===== config.mk =====
export PLATFORM = ihp-sg13g2
export DESIGN_NAME = morra_match_ctrl
export DESIGN_NICKNAME = d
export VERILOG_FILES = /design/src/rtl/morra_pkg.sv /design/src/rtl/morra_move_slot.sv /design/src/rtl/morra_match_ctrl.sv
export SDC_FILE = /design/constraint.sdc
export NUM_CORES = 1
export LEC_CHECK = 0
export ABC_AREA = 1
export BUFFER_PORTS_ARGS = -buffer_cell sg13g2_buf_4
export CORE_UTILIZATION = 40
export CTS_BUF_LIST = sg13g2_buf_8
export CTS_CLUSTER_SIZE = 7
export DETAILED_ROUTE_END_ITERATION = 16
export PLACE_DENSITY = 0.65
export SLEW_MARGIN = 20
export SYNTH_ARGS = -nofsm -noshare
export SYNTH_HDL_FRONTEND = slang
export SYNTH_SLANG_ARGS = --single-unit

===== constraint.sdc =====
create_clock -name clk -period 1 [get_ports clk]
set_clock_uncertainty 0.1 [all_clocks]
set_input_delay 0.2 -clock clk [delete_from_list [all_inputs] [get_ports clk]]
set_output_delay 0.2 -clock clk [all_outputs]
set_load 0.02 [all_outputs]

===== src/rtl/morra_pkg.sv =====
// Shared types and constants for the MorraCinese match sequencer.
package morra_pkg;

  typedef enum logic [1:0] {
    NONE    = 2'b00,
    SASSO   = 2'b01,
    CARTA   = 2'b10,
    FORBICE = 2'b11
  } move_t;

  // RES_RUN doubles as "invalid manche" on the core_manche bus.
  typedef enum logic [1:0] {
    RES_RUN     = 2'b00,
    RES_PRIMO   = 2'b01,
    RES_SECONDO = 2'b10,
    RES_TIE     = 2'b11
  } result_t;

  typedef enum logic [2:0] {
    ST_IDLE,
    ST_CONFIG,
    ST_WAIT_MOVES,
    ST_ISSUE,
    ST_RESULT,
    ST_GAME_END,
    ST_DONE
  } ctrl_state_t;

  localparam logic [4:0] MANCHE_MIN = 5'd4;
  localparam logic [4:0] MANCHE_MAX = 5'd19;

  function automatic logic [4:0] clamp_manche(input logic [4:0] m);
    if (m < MANCHE_MIN) return MANCHE_MIN;
    if (m > MANCHE_MAX) return MANCHE_MAX;
    return m;
  endfunction

endpackage


===== src/rtl/morra_move_slot.sv =====
// One-entry move latch for a single player port; only non-NONE moves fill it.
module morra_move_slot
  import morra_pkg::*;
(
  input  logic       clk,
  input  logic       rst_n,
  input  logic       en,
  input  logic       clear,
  input  logic       valid,
  input  logic [1:0] move_in,
  output logic       ready,
  output logic       full,
  output logic       fill,
  output logic [1:0] move_out
);

  move_t move_q, move_d;
  logic  full_q, full_d;

  always_comb begin
    ready  = en && !full_q;
    fill   = valid && ready && (move_in != NONE);
    full_d = full_q;
    move_d = move_q;
    if (clear) begin
      full_d = 1'b0;
      move_d = NONE;
    end else if (fill) begin
      full_d = 1'b1;
      move_d = move_t'(move_in);
    end
  end

  // NOTE: sequential state uses non-blocking assignments so every flop samples pre-edge values.
  always_ff @(posedge clk or negedge rst_n) begin
    if (!rst_n) begin
      full_q <= 1'b0;
      move_q <= NONE;
    end else begin
      full_q <= full_d;
      move_q <= move_d;
    end
  end

  assign full     = full_q;
  assign move_out = move_q;

endmodule


===== src/rtl/morra_match_ctrl.sv =====
// Match sequencer between two player ports and the MorraCinese core.
// Optional stall abort enabled by defining MORRA_TIMEOUT_EN.
module morra_match_ctrl
  import morra_pkg::*;
#(
  parameter int CNT_W = 4
`ifdef MORRA_TIMEOUT_EN
  , parameter int TIMEOUT_CYC = 255
`endif
) (
  input  logic             clk,
  input  logic             rst_n,
  input  logic             start,
  input  logic [4:0]       cfg_max_manche,
  input  logic [CNT_W-1:0] cfg_num_games,
  input  logic [1:0]       p1_move,
  input  logic [1:0]       p2_move,
  input  logic             p1_valid,
  input  logic             p2_valid,
  output logic             p1_ready,
  output logic             p2_ready,
  output logic [1:0]       core_primo,
  output logic [1:0]       core_secondo,
  output logic             core_inizia,
  input  logic [1:0]       core_manche,
  input  logic [1:0]       core_partita,
  output logic             round_valid,
  output logic [1:0]       round_result,
  output logic             game_valid,
  output logic [1:0]       game_result,
  output logic [CNT_W-1:0] p1_wins,
  output logic [CNT_W-1:0] p2_wins,
  output logic [CNT_W-1:0] ties,
  output logic             busy,
  output logic             done
`ifdef MORRA_TIMEOUT_EN
  , output logic           abort
`endif
);

  ctrl_state_t      state_q, state_d;
  logic [4:0]       max_q, max_d;
  logic [CNT_W-1:0] num_q, num_d, games_q, games_d;
  logic [CNT_W-1:0] p1w_q, p1w_d, p2w_q, p2w_d, tie_q, tie_d;
  result_t          round_res_q, round_res_d, game_res_q, game_res_d;
  logic             slot_en, slot_clr;
  logic             p1_full, p1_fill, p2_full, p2_fill;
  logic [1:0]       p1_slot_move, p2_slot_move;

`ifdef MORRA_TIMEOUT_EN
  localparam int TMO_W = $clog2(TIMEOUT_CYC + 1);
  logic [TMO_W-1:0] tmo_q, tmo_d;
  logic             abort_q, abort_d;
  logic             any_accept;
  assign any_accept = (p1_valid && p1_ready) || (p2_valid && p2_ready);
  assign abort      = abort_q;
`endif

  function automatic logic [CNT_W-1:0] sat_inc(input logic [CNT_W-1:0] v);
    return (&v) ? v : v + CNT_W'(1);
  endfunction

  morra_move_slot u_slot_p1 (
    .clk(clk), .rst_n(rst_n), .en(slot_en), .clear(slot_clr),
    .valid(p1_valid), .move_in(p1_move), .ready(p1_ready),
    .full(p1_full), .fill(p1_fill), .move_out(p1_slot_move)
  );

  morra_move_slot u_slot_p2 (
    .clk(clk), .rst_n(rst_n), .en(slot_en), .clear(slot_clr),
    .valid(p2_valid), .move_in(p2_move), .ready(p2_ready),
    .full(p2_full), .fill(p2_fill), .move_out(p2_slot_move)
  );

  // NOTE: every combinational output gets a default first so no path infers a latch.
  always_comb begin
    state_d      = state_q;
    max_d        = max_q;
    num_d        = num_q;
    games_d      = games_q;
    p1w_d        = p1w_q;
    p2w_d        = p2w_q;
    tie_d        = tie_q;
    round_res_d  = round_res_q;
    game_res_d   = game_res_q;
    slot_en      = 1'b0;
    slot_clr     = 1'b0;
    core_primo   = NONE;
    core_secondo = NONE;
    core_inizia  = 1'b0;
    round_valid  = 1'b0;
    round_result = round_res_q;
    game_valid   = 1'b0;
    done         = 1'b0;
`ifdef MORRA_TIMEOUT_EN
    tmo_d   = '0;
    abort_d = abort_q;
`endif
    unique case (state_q)
      ST_IDLE: if (start) begin
        max_d   = clamp_manche(cfg_max_manche);
        num_d   = (cfg_num_games == '0) ? CNT_W'(1) : cfg_num_games;
        games_d = '0;
        p1w_d   = '0;
        p2w_d   = '0;
        tie_d   = '0;
`ifdef MORRA_TIMEOUT_EN
        abort_d = 1'b0;
`endif
        state_d = ST_CONFIG;
      end
      ST_CONFIG: begin
        core_inizia                 = 1'b1;
        {core_primo, core_secondo}  = 4'(max_q - MANCHE_MIN);
        state_d                     = ST_WAIT_MOVES;
      end
      ST_WAIT_MOVES: begin
        slot_en = 1'b1;
        // Look at the slots' next state so ISSUE follows the filling edge directly.
        if ((p1_full || p1_fill) && (p2_full || p2_fill)) begin
          state_d = ST_ISSUE;
        end
`ifdef MORRA_TIMEOUT_EN
        else if (any_accept) begin
          tmo_d = '0;
        end else if (tmo_q == TMO_W'(TIMEOUT_CYC - 1)) begin
          abort_d    = 1'b1;
          slot_clr   = 1'b1;
          game_res_d = (p1_full && !p2_full) ? RES_PRIMO :
                       (p2_full && !p1_full) ? RES_SECONDO : RES_TIE;
          state_d    = ST_GAME_END;
        end else begin
          tmo_d = tmo_q + TMO_W'(1);
        end
`endif
      end
      ST_ISSUE: begin
        core_primo   = p1_slot_move;
        core_secondo = p2_slot_move;
        slot_clr     = 1'b1;
        state_d      = ST_RESULT;
      end
      ST_RESULT: begin
        round_valid  = 1'b1;
        round_result = core_manche;
        round_res_d  = result_t'(core_manche);
        if (core_partita == RES_RUN) begin
          state_d = ST_WAIT_MOVES;
        end else begin
          game_res_d = result_t'(core_partita);
          state_d    = ST_GAME_END;
        end
      end
      ST_GAME_END: begin
        game_valid = 1'b1;
        games_d    = games_q + CNT_W'(1);
        case (game_res_q)
          RES_PRIMO:   p1w_d = sat_inc(p1w_q);
          RES_SECONDO: p2w_d = sat_inc(p2w_q);
          RES_TIE:     tie_d = sat_inc(tie_q);
          default:     ;
        endcase
`ifdef MORRA_TIMEOUT_EN
        state_d = (games_d == num_q || abort_q) ? ST_DONE : ST_CONFIG;
`else
        state_d = (games_d == num_q) ? ST_DONE : ST_CONFIG;
`endif
      end
      ST_DONE: begin
        done    = 1'b1;
        state_d = ST_IDLE;
      end
      default: state_d = ST_IDLE;
    endcase
  end

  always_ff @(posedge clk or negedge rst_n) begin
    if (!rst_n) begin
      state_q     <= ST_IDLE;
      max_q       <= MANCHE_MIN;
      num_q       <= '0;
      games_q     <= '0;
      p1w_q       <= '0;
      p2w_q       <= '0;
      tie_q       <= '0;
      round_res_q <= RES_RUN;
      game_res_q  <= RES_RUN;
    end else begin
      state_q     <= state_d;
      max_q       <= max_d;
      num_q       <= num_d;
      games_q     <= games_d;
      p1w_q       <= p1w_d;
      p2w_q       <= p2w_d;
      tie_q       <= tie_d;
      round_res_q <= round_res_d;
      game_res_q  <= game_res_d;
    end
  end

`ifdef MORRA_TIMEOUT_EN
  always_ff @(posedge clk or negedge rst_n) begin
    if (!rst_n) begin
      tmo_q   <= '0;
      abort_q <= 1'b0;
    end else begin
      tmo_q   <= tmo_d;
      abort_q <= abort_d;
    end
  end
`endif

  assign game_result = game_res_q;
  assign p1_wins     = p1w_q;
  assign p2_wins     = p2w_q;
  assign ties        = tie_q;
  assign busy        = (state_q != ST_IDLE);

endmodule

==> run_results.csv, run 1 <==
group,metric,value,unit
outcome,status,"finished, violations left",
outcome,violations,"setup timing",
synthesis,ys_seq_area_share,51.79,%
timing,period_share,123.3,%
finish,nets,407,
global_route,grt_pass1_vias,1947,
timing,min_period,1.233,ns
timing,fmax,0.8108,GHz
clock_tree,cts_made_buffers,9,
synthesis,synth.distinct_cells,24,
clock_tree,cts.sinks,37,
power,pwr-share-clk,16.3,%
synthesis,netlist_area,3500,sq um
synthesis,yosys_warnings,1,
worst_setup_path,cpMaxStageDelayCell,"dfrbpq_2",
placement,dp.cells,347,
worst_setup_path,startpoint,"state_q[2]",
worst_setup_path,timing.rr.start,"state_q[2]",
finish,utilization,65.79,%
timing,setup_viol,49,
floorplanning,die_x,128.5,um
route,routed_wl,8.009,mm
timing,hold_viol,0,
worst_setup_path,reg2reg_to,"ties[3]",
worst_setup_path,startpoint_type,"flop",
route,drc,0,
placement,place.gp.congestion,0.4891,
placement,io_buffers,48,
placement,dp_hpwl,5.669,mm
floorplanning,io_pins,49,
timing,setup_slack,-0.2334,ns
floorplanning,dieArea,16520,sq um
power,sw_frac_of_total,28.95,%
clock_tree,clk_pin_slew_worst_paths,0.03,ns
timing,drv_slew,0,
worst_setup_path,reg2reg_slack,-0.23,ns
worst_setup_path,cpPeakStageDelay,0.22,ns
global_route,antenna_found_initial,0,
worst_setup_path,critical_path_class,"reg -> out",
timing,hold_slack,0.09234,ns
floorplanning,core_area,8448,sq um
global_route,grt-ovfl-total,0,
clock_tree,clk_path_buf_depth,2,
synthesis,synth_seq_cells,37,
synthesis,yosysTopAreaCell,"dfrbpq_1",
finish,area_growth,58.79,%
worst_setup_path,crit_end,"round_result[1]",
route,first_pass_iters,4,
timing,max_slew_margin,91.47,%
synthesis,synthTopCellsByArea,"dfrbpq_1 (52%), o21ai_1 (8.0%), nand2_1 (7.9%), inv_1 (6.2%), nand3_1 (5.4%)",
power,peakVddDrop,8.590,mV
worst_setup_path,worstPathCellList,"buf_8 > inv_8 > nor3_2 > mux2_2 > buf_4",
finish,drive_gt1_share,34.36,%
route,vias,1982,
flow_run,maxCapViolations,0,
route,wl_per_cell,20.54,um
clock_tree,cts_max_level,3,
floorplanning,tap_cells,0,
synthesis,synthCells,241,
floorplanning,rows,24,
worst_setup_path,arrival,0.93,ns
worst_hold_path,min_path_type,"in -> reg",
timing,drv_fanout,0,
power,powerDensity,1213,nW/um^2
timing,worst_pin_slew,0.2139,ns
global_route,track_usage,6.639,%
route,drt_iter0_drc,101,
floorplanning,initial_utilization,41.43,%
synthesis,synth_commonest_cells,"inv_1 (40), nand2_1 (38), dfrbpq_1 (37)",
synthesis,yosysMostFrequentCell,"inv_1",
clock_tree,cts_tree,"done",
clock_tree,root_buffer,"buf_8",
power,combPwrFrac,40.9,%
synthesis,synthFlopType,"dfrbpq_1",
global_route,grt_pass1_wl,11.80,mm
floorplanning,die_h,128.5,um
worst_setup_path,worst_setup_path_end_kind,"output port",
finish,antenna_cells,0,
route,avgViaCountPerCell,5.082,
clock_tree,worstSkewPairLatency,0.17,ns
power,p_leak,0.2287,uW
power,switching_power,1952,uW
synthesis,synth_nets,263,
power,pwr-share-seq,42.8,%
synthesis,yosysTopAreaCellShare,51.79,%
worst_setup_path,reg2reg_depth,9,
route,ant_nets,0,
timing,rsz0062_at_grt,"true",
finish,fin_cells,390,
worst_setup_path,critPathRequiredTime,0.70,ns
synthesis,syn_area_per_cell,14.52,sq um
power,p_int,4791,uW
global_route,grt_max_degree,9,
worst_setup_path,worstPathMaxFanout,4,
-- layout make-up --
| type | count | area, sq um |
|---|---|---|
| flip-flops and latches | 37 | 1822 |
| multi-input cells | 159 | 1526 |
| clock inverters | 7 | 38.10 |
| inverters | 43 | 299.4 |
| repair buffers | 135 | 1660 |
| clock buffers | 9 | 212.3 |
| fillers | 431 | 2890 |
-- power groups by stage --
| stage | combinational (uW) | clock (uW) | sequential (uW) |
|---|---|---|---|
| 6_report | 2760 | 1100 | 2890 |
| 5_1_grt | 3000 | 1190 | 2920 |
| 4_1_cts | 2450 | 1120 | 2880 |
| 3_5_place_dp | 2100 | 0 | 2890 |
| 3_3_place_gp | 2070 | 0 | 2880 |
| 2_1_floorplan | 997 | 0 | 2970 |
-- routing by layer --
metal	GRT usage, %	vias up	wire length [um]
Metal1	-	1106	-
Metal2	17.46	846	4542
Metal3	9.980	30	3297
Metal4	0	0	169
Metal5	0	-	0
-- placed cells by master (no fill, tap or decap), drive strengths merged --
cell	n
buf	144
inv	50
nand2	42
dfrbpq	37
o21ai	31
nor2	22
nand3	21
a21oi	15
nand2b	7
nor3	7
xor2	4
mux2	2
and2	2
nor2b	2
a21o	1
nand4	1
nand3b	1
a22oi	1
-- sequential cells by signal (all words and copies together) (netlist names) --
signal / cells
round_res_q: 2
state_q: 3
p2_wins: 4
u_slot_p2.full: 1
num_q: 4
ties: 4
u_slot_p2.move_out: 2
games_q: 4
p1_wins: 4
u_slot_p1.full: 1
max_q: 4
u_slot_p1.move_out: 2
game_result: 2
-- logic make-up after synthesis --
kind of cell	share of synthesized area (%)
buffers and inverters	7.724
AND/OR/NAND/NOR	25.19
AO/OA/AOI/OAI	12.60
multiplexers	1.037
flip-flops	51.79
XOR/XNOR	1.659
-- worst max-delay path, delay by kind of cell, from the launching register on --
kind	cells	cell delay (ns)
DFF	1	0.22
muxes	1	0.22
buffers and inverters	3	0.20
and+or+nand+nor	1	0.12
-- worst min-delay path by stage --
stage,from,to,cells past startpoint
global route,cfg_num_games[1],num_q[1],3
detailed placement,max_q[3],max_q[3],2
floorplan,max_q[3],max_q[3],2
finish,cfg_num_games[1],num_q[1],3
global placement,max_q[3],max_q[3],2
CTS,cfg_num_games[1],num_q[1],3
-- through the flow --
step                area (sq um)  worst slack, ns  power (uW)  setup TNS, ns
global route                5558          -0.3185        7114         -11.16
global placement            4708         -0.07966        4957         -1.041
CTS                         5311          -0.2181        6447         -4.512
detailed placement          4708          -0.1080        4990         -1.461
finish                      5558          -0.2334        6743         -7.905
floorplan                   3542         -0.04375        3964        -0.3713
-- what timing repair did --
item	in CTS	in global routing
resized for setup	44	27
hold buffers	0	0
gates cloned	0	0
pin swaps	9	22
setup endpoints to repair	42	48
endpoints found under the hold margin	0	0
setup buffers	14	15
No activity file was read; power rests on OpenSTA's default activity.
==> inputs of run 2 (changes only) <==
- PLACE_DENSITY: 0.65 -> unset
- PLACE_DENSITY_LB_ADDON: unset -> 0.3
- RECOVER_POWER: unset -> 50
- SETUP_SLACK_MARGIN: unset -> 0.2
==> run 2 against run 1 <==
The flow still finishes with violations (setup timing). Wire length grew 7.2%. Global-route usage grew 0.45 points. Combinational power grew 15%. Via count grew 3.1%. Flip-flop and latch count is the same. Clock power is essentially flat. Clock-buffer cell count is the same. Hold slack gained 0.0042 ns. Core utilization grew 5.0 points. First-iteration DRC count grew 4.0%. Largest cell class is now buffers.
==> run_results.csv, run 2 (synthesis results as in run 1) <==
group,metric,value,unit
finish,n_fill_cell,387,
route,drc,0,
finish,fin_area,5977,sq um
power,pwr-share-seq,41.0,%
floorplanning,tap_cells,0,
power,switching_power,2060,uW
worst_setup_path,critical_path_class,"reg -> reg",
route,avgViaCountPerCell,5.044,
global_route,antenna_found_initial,0,
global_route,grt_pass1_wl,12.77,mm
worst_setup_path,startpoint_type,"flop",
timing,period_share,130.2,%
clock_tree,cts_max_level,3,
finish,final_common_cell,"buf_1",
finish,nets,423,
clock_tree,clk_path_buf_depth,2,
timing,drv_fanout,0,
worst_setup_path,worstPathMaxFanout,5,
finish,layout_common_cells,"buf_1 (70), inv_1 (37), buf_8 (35)",
clock_tree,worstSkewPairLatency,0.17,ns
floorplanning,die_x,128.5,um
finish,antenna_cells,0,
route,first_pass_iters,4,
route,wl_per_cell,21.21,um
route,routed_wl,8.589,mm
timing,worst_pin_slew,0.2372,ns
timing,rsz0062_at_grt,"true",
worst_setup_path,critPathRequiredTime,0.94,ns
outcome,violations,"setup timing",
placement,place.gp.congestion,0.5001,
power,pwr-share-clk,15.1,%
global_route,grt_pass1_vias,2060,
route,ant_nets,0,
flow_run,maxCapViolations,0,
timing,hold_slack,0.09652,ns
worst_hold_path,min_path_type,"in -> reg",
floorplanning,rows,24,
floorplanning,io_pins,49,
route,drt_iter0_drc,105,
timing,hold_viol,0,
global_route,track_usage,7.091,%
placement,placedInstanceArea,4627,sq um
timing,setup_slack,-0.3018,ns
floorplanning,initial_utilization,41.43,%
global_route,grt_max_degree,9,
power,p_leak,0.2182,uW
clock_tree,cts_hold_buf,0,
timing,setup_viol,48,
clock_tree,clk_pin_slew_worst_paths,0.03,ns
floorplanning,die_h,128.5,um
route,vias,2043,
clock_tree,root_buffer,"buf_8",
clock_tree,cts_tree,"done",
worst_setup_path,arrival,1.25,ns
power,peakVddDrop,25.41,mV
clock_tree,cts_made_buffers,9,
placement,io_buffers,48,
power,sw_frac_of_total,28.60,%
outcome,status,"finished, violations left",
clock_tree,cts.sinks,37,
worst_setup_path,worst_setup_path_end_kind,"flop",
floorplanning,dieArea,16520,sq um
finish,area_growth,70.76,%
power,p_int,5140,uW
placement,dp_hpwl,5.690,mm
timing,tns,-6.120,ns
timing,min_period,1.302,ns
timing,drv_slew,0,
global_route,grt-ovfl-total,0,
power,powerDensity,1205,nW/um^2
timing,fmax,0.7682,GHz
floorplanning,core_area,8448,sq um
placement,pre_cts_slack,-0.1266,ns
finish,drive_gt1_share,39.01,%
timing,max_slew_margin,90.54,%
power,combPwrFrac,44.0,%
==> run 2: cell count changes in the layout (fill, tap and decap cells not counted), moves of 4 or more <==
cell      before  now
dfrbpq_2       5   15
buf_8         28   35
buf_2         11   16
dfrbpq_1      32   22
inv_8          4    0
buf_4         43   32
buf_16         1    7
buf_1         61   70
==> run 2: power groups by stage <==
stage	Sequential, uW	Clock (uW)	Combinational [uW]
after global routing	2990	1180	3420
after CTS	2940	1100	2770
after detailed placement	2920	0	2060
after global placement	2910	0	2020
final	2950	1080	3170
after floorplan	2980	0	1030
==> run 2: what timing repair did <==
item	CTS	global route
setup buffers	38	18
pin swaps	16	22
resized for setup	62	37
setup endpoints to repair	60	62
==> run 2: critical path, cell delays in order (launching register included) <==
cell and delay [ns]:
dfrbpq_2 0.20, buf_1 0.07, nand3_1 0.08, buf_4 0.12, buf_8 0.08, nor2_2 0.05
nand3_1 0.14, buf_2 0.12, buf_1 0.07, nor2b_1 0.08, a21oi_1 0.07
==> run 2: layout make-up <==
cell class	count	area (sq um)	share of cell area, %
timing repair buffer	151	2048	34.27
clock buffer	9	212.3	3.552
clock inverter	6	32.66	0.5464
sequential	37	1840	30.78
inverter	43	293.9	4.918
multi-input combinational	159	1550	25.93
==> run 2: final timing paths <==
| check | from | endpoint | slack [ns] | depth (start not counted) |
|---|---|---|---|---|
| min in group asynchronous | rst_n | state_q[0] | 0.25 | 1 |
| min | p1_move[1] | u_slot_p1.move_out[1] | 0.1 | 3 |
| min reg2reg | max_q[1] | max_q[1] | 0.20 | 2 |
| max | state_q[0] | p2_wins[0] | -0.30 | 10 |
| max reg2reg | state_q[0] | p2_wins[0] | -0.30 | 10 |
| max in group asynchronous | rst_n | p2_wins[2] | 0.24 | 2 |
==> run 2: through the flow <==
step	total power, uW	instances	util [%]
6_report	7200	405	70.75
5_1_grt	7585	405	70.75
4_1_cts	6806	387	66.19
3_5_place_dp	4981	334	54.77
3_3_place_gp	4932	334	54.77
2_1_floorplan	4007	241	-
==> run 2: metal layers <==
| metal | wire length [um] | vias up | GRT usage (%) |
|---|---|---|---|
| Metal1 | - | 1130 | - |
| Metal4 | 128 | 0 | 0.1154 |
| Metal5 | 0 | - | 0 |
| Metal3 | 3263 | 28 | 10.49 |
| Metal2 | 5197 | 885 | 18.76 |
==> inputs of run 3 (changes only) <==
- BUFFER_PORTS_ARGS: -buffer_cell sg13g2_buf_4 -> -buffer_cell sg13g2_buf_2
==> run 3 against run 2 <==
The run still ends with setup timing unresolved. Sequential share of layout area increased by 2.3 points. Clock-buffer cell count unchanged. Flip-flop and latch count unchanged. Maximum frequency increased by 6.5%. Total power decreased by 4.6%. Non-clock buffer count decreased by 31. First-iteration DRC count decreased by 10%. Setup slack improved by 0.079 ns. Combinational power decreased by 12%. Wire length decreased by 6.6%.
==> run_results.csv, run 3 (synthesis results as in run 1) <==
group,metric,value,unit
timing,setup_slack,-0.2229,ns
placement,dp_hpwl,5.716,mm
worst_setup_path,critical_path_class,"reg -> out",
finish,final_common_cell,"buf_1",
clock_tree,cts_tree,"done",
placement,place.gp.congestion,0.4960,
finish,area_growth,58.89,%
placement,dp.cells,330,
timing,max_slew_margin,90.51,%
route,drc,0,
worst_setup_path,critPathRequiredTime,0.70,ns
timing,worst_pin_slew,0.2380,ns
finish,register_area,1842,sq um
route,vias,1917,
timing,min_period,1.223,ns
global_route,antenna_found_initial,0,
route,ant_nets,0,
power,peakVddDrop,12.15,mV
finish,nets,392,
global_route,grt_max_degree,9,
route,first_pass_iters,5,
timing,hold_viol,0,
worst_setup_path,startpoint_type,"flop",
timing,drv_slew,0,
power,powerDensity,1235,nW/um^2
floorplanning,dieArea,16520,sq um
floorplanning,die_x,128.5,um
global_route,grt_pass1_vias,1973,
clock_tree,cts_hold_buf,0,
route,wl_per_cell,21.39,um
floorplanning,io_pins,49,
power,total_power,6868,uW
timing,setup_viol,43,
timing,rsz0062_at_grt,"true",
global_route,grt-ovfl-total,0,
global_route,track_usage,6.827,%
timing,period_share,122.3,%
clock_tree,clk_pin_slew_worst_paths,0.03,ns
finish,drive_gt1_share,39.47,%
worst_setup_path,cpMaxStageDelayCell,"dfrbpq_2",
placement,io_buffers,48,
floorplanning,core_area,8448,sq um
clock_tree,cts_max_level,3,
worst_setup_path,arrival,0.92,ns
finish,utilization,65.83,%
worst_setup_path,worstPathCellList,"nor2_2 > nand2_1 > buf_1 > nor2_2 > buf_2",
outcome,violations,"setup timing",
timing,drv_fanout,0,
finish,layout_common_cells,"buf_1 (44), inv_1 (40), buf_2 (39)",
flow_run,maxCapViolations,0,
floorplanning,initial_utilization,41.43,%
route,drt_iter0_drc,94,
route,routed_wl,8.023,mm
worst_setup_path,worst_setup_path_end_kind,"output port",
power,p_leak,0.2374,uW
finish,fin_cells,375,
finish,antenna_cells,0,
clock_tree,cts_made_buffers,9,
clock_tree,root_buffer,"buf_8",
finish,n_fill_cell,412,
clock_tree,worstSkewPairLatency,0.17,ns
worst_hold_path,min_path_type,"in -> reg",
clock_tree,cts.sinks,37,
floorplanning,rows,24,
global_route,grt_pass1_wl,12.18,mm
worst_setup_path,worstPathMaxFanout,5,
route,avgViaCountPerCell,5.112,
clock_tree,clk_path_buf_depth,2,
timing,fmax,0.8177,GHz
finish,multi_input_comb_area,1533,sq um
floorplanning,die_h,128.5,um
outcome,status,"finished, violations left",
floorplanning,tap_cells,0,
worst_setup_path,crit_top_cell,"nor2_2",
worst_setup_path,cpPeakStageDelay,0.21,ns
timing,hold_slack,0.1011,ns
## run 3: cell count changes in the layout (fill, tap and decap cells not counted), moves of 3 or more
cell | previous run | this run
buf_4 | 32 | 3
nand2_2 | 15 | 12
inv_1 | 37 | 40
buf_1 | 70 | 44
buf_2 | 16 | 39
nand2_1 | 27 | 30
## run 3: worst paths after layout
path | startpoint | endpoint | slack [ns] | depth (start not counted)
max in group asynchronous | rst_n | p2_wins[3] | 0.10 | 3
hold reg to reg | max_q[3] | max_q[3] | 0.20 | 2
setup reg to reg | state_q[2] | ties[1] | -0.21 | 8
min in group asynchronous | rst_n | u_slot_p2.full | 0.24 | 1
setup / recovery | state_q[2] | p2_ready | -0.22 | 5
hold / removal | cfg_num_games[3] | num_q[3] | 0.10 | 3
## run 3: per-layer routing
| layer | wire, um | global-route usage (%) | up-vias |
|---|---|---|---|
| Metal5 | 0 | 0 | - |
| Metal3 | 3120 | 10.18 | 42 |
| Metal2 | 4732 | 18.07 | 803 |
| Metal4 | 169 | 0 | 2 |
| Metal1 | - | - | 1070 |
## run 3: area by class of cell
type	instances	area share, %
clock inverter	7	0.6852
timing repair buffer	120	29.66
inverter	43	5.155
clock buffer	9	3.817
sequential	37	33.12
multi-input combinational	159	27.57
## run 3: critical path: cells and delay by family (launching register included)
| kind | cells | cell delay, ns |
|---|---|---|
| simple gates | 3 | 0.33 |
| flops | 1 | 0.21 |
| buf+inv | 2 | 0.22 |
## run 3: timing repair
item	CTS	global route
setup buffers	22	7
resized for setup	68	27
pin swaps	19	9
setup endpoints to repair	60	59
## run 3: power breakdown
group | internal [uW] | switching, uW | total [uW]
sequential | 2710 | 247 | 2960
combinational | 1530 | 1280 | 2800
clock | 681 | 424 | 1110
total | 4920 | 1950 | 6870
## run 3: metrics by stage
step	TNS, ns	area [sq um]	worst slack, ns
global placement	-0.8901	4362	-0.07117
detailed placement	-1.328	4362	-0.1098
CTS	-3.619	5333	-0.2511
finish	-5.126	5561	-0.2229
floorplan	-0.5436	3573	-0.04375
global route	-8.384	5561	-0.3135
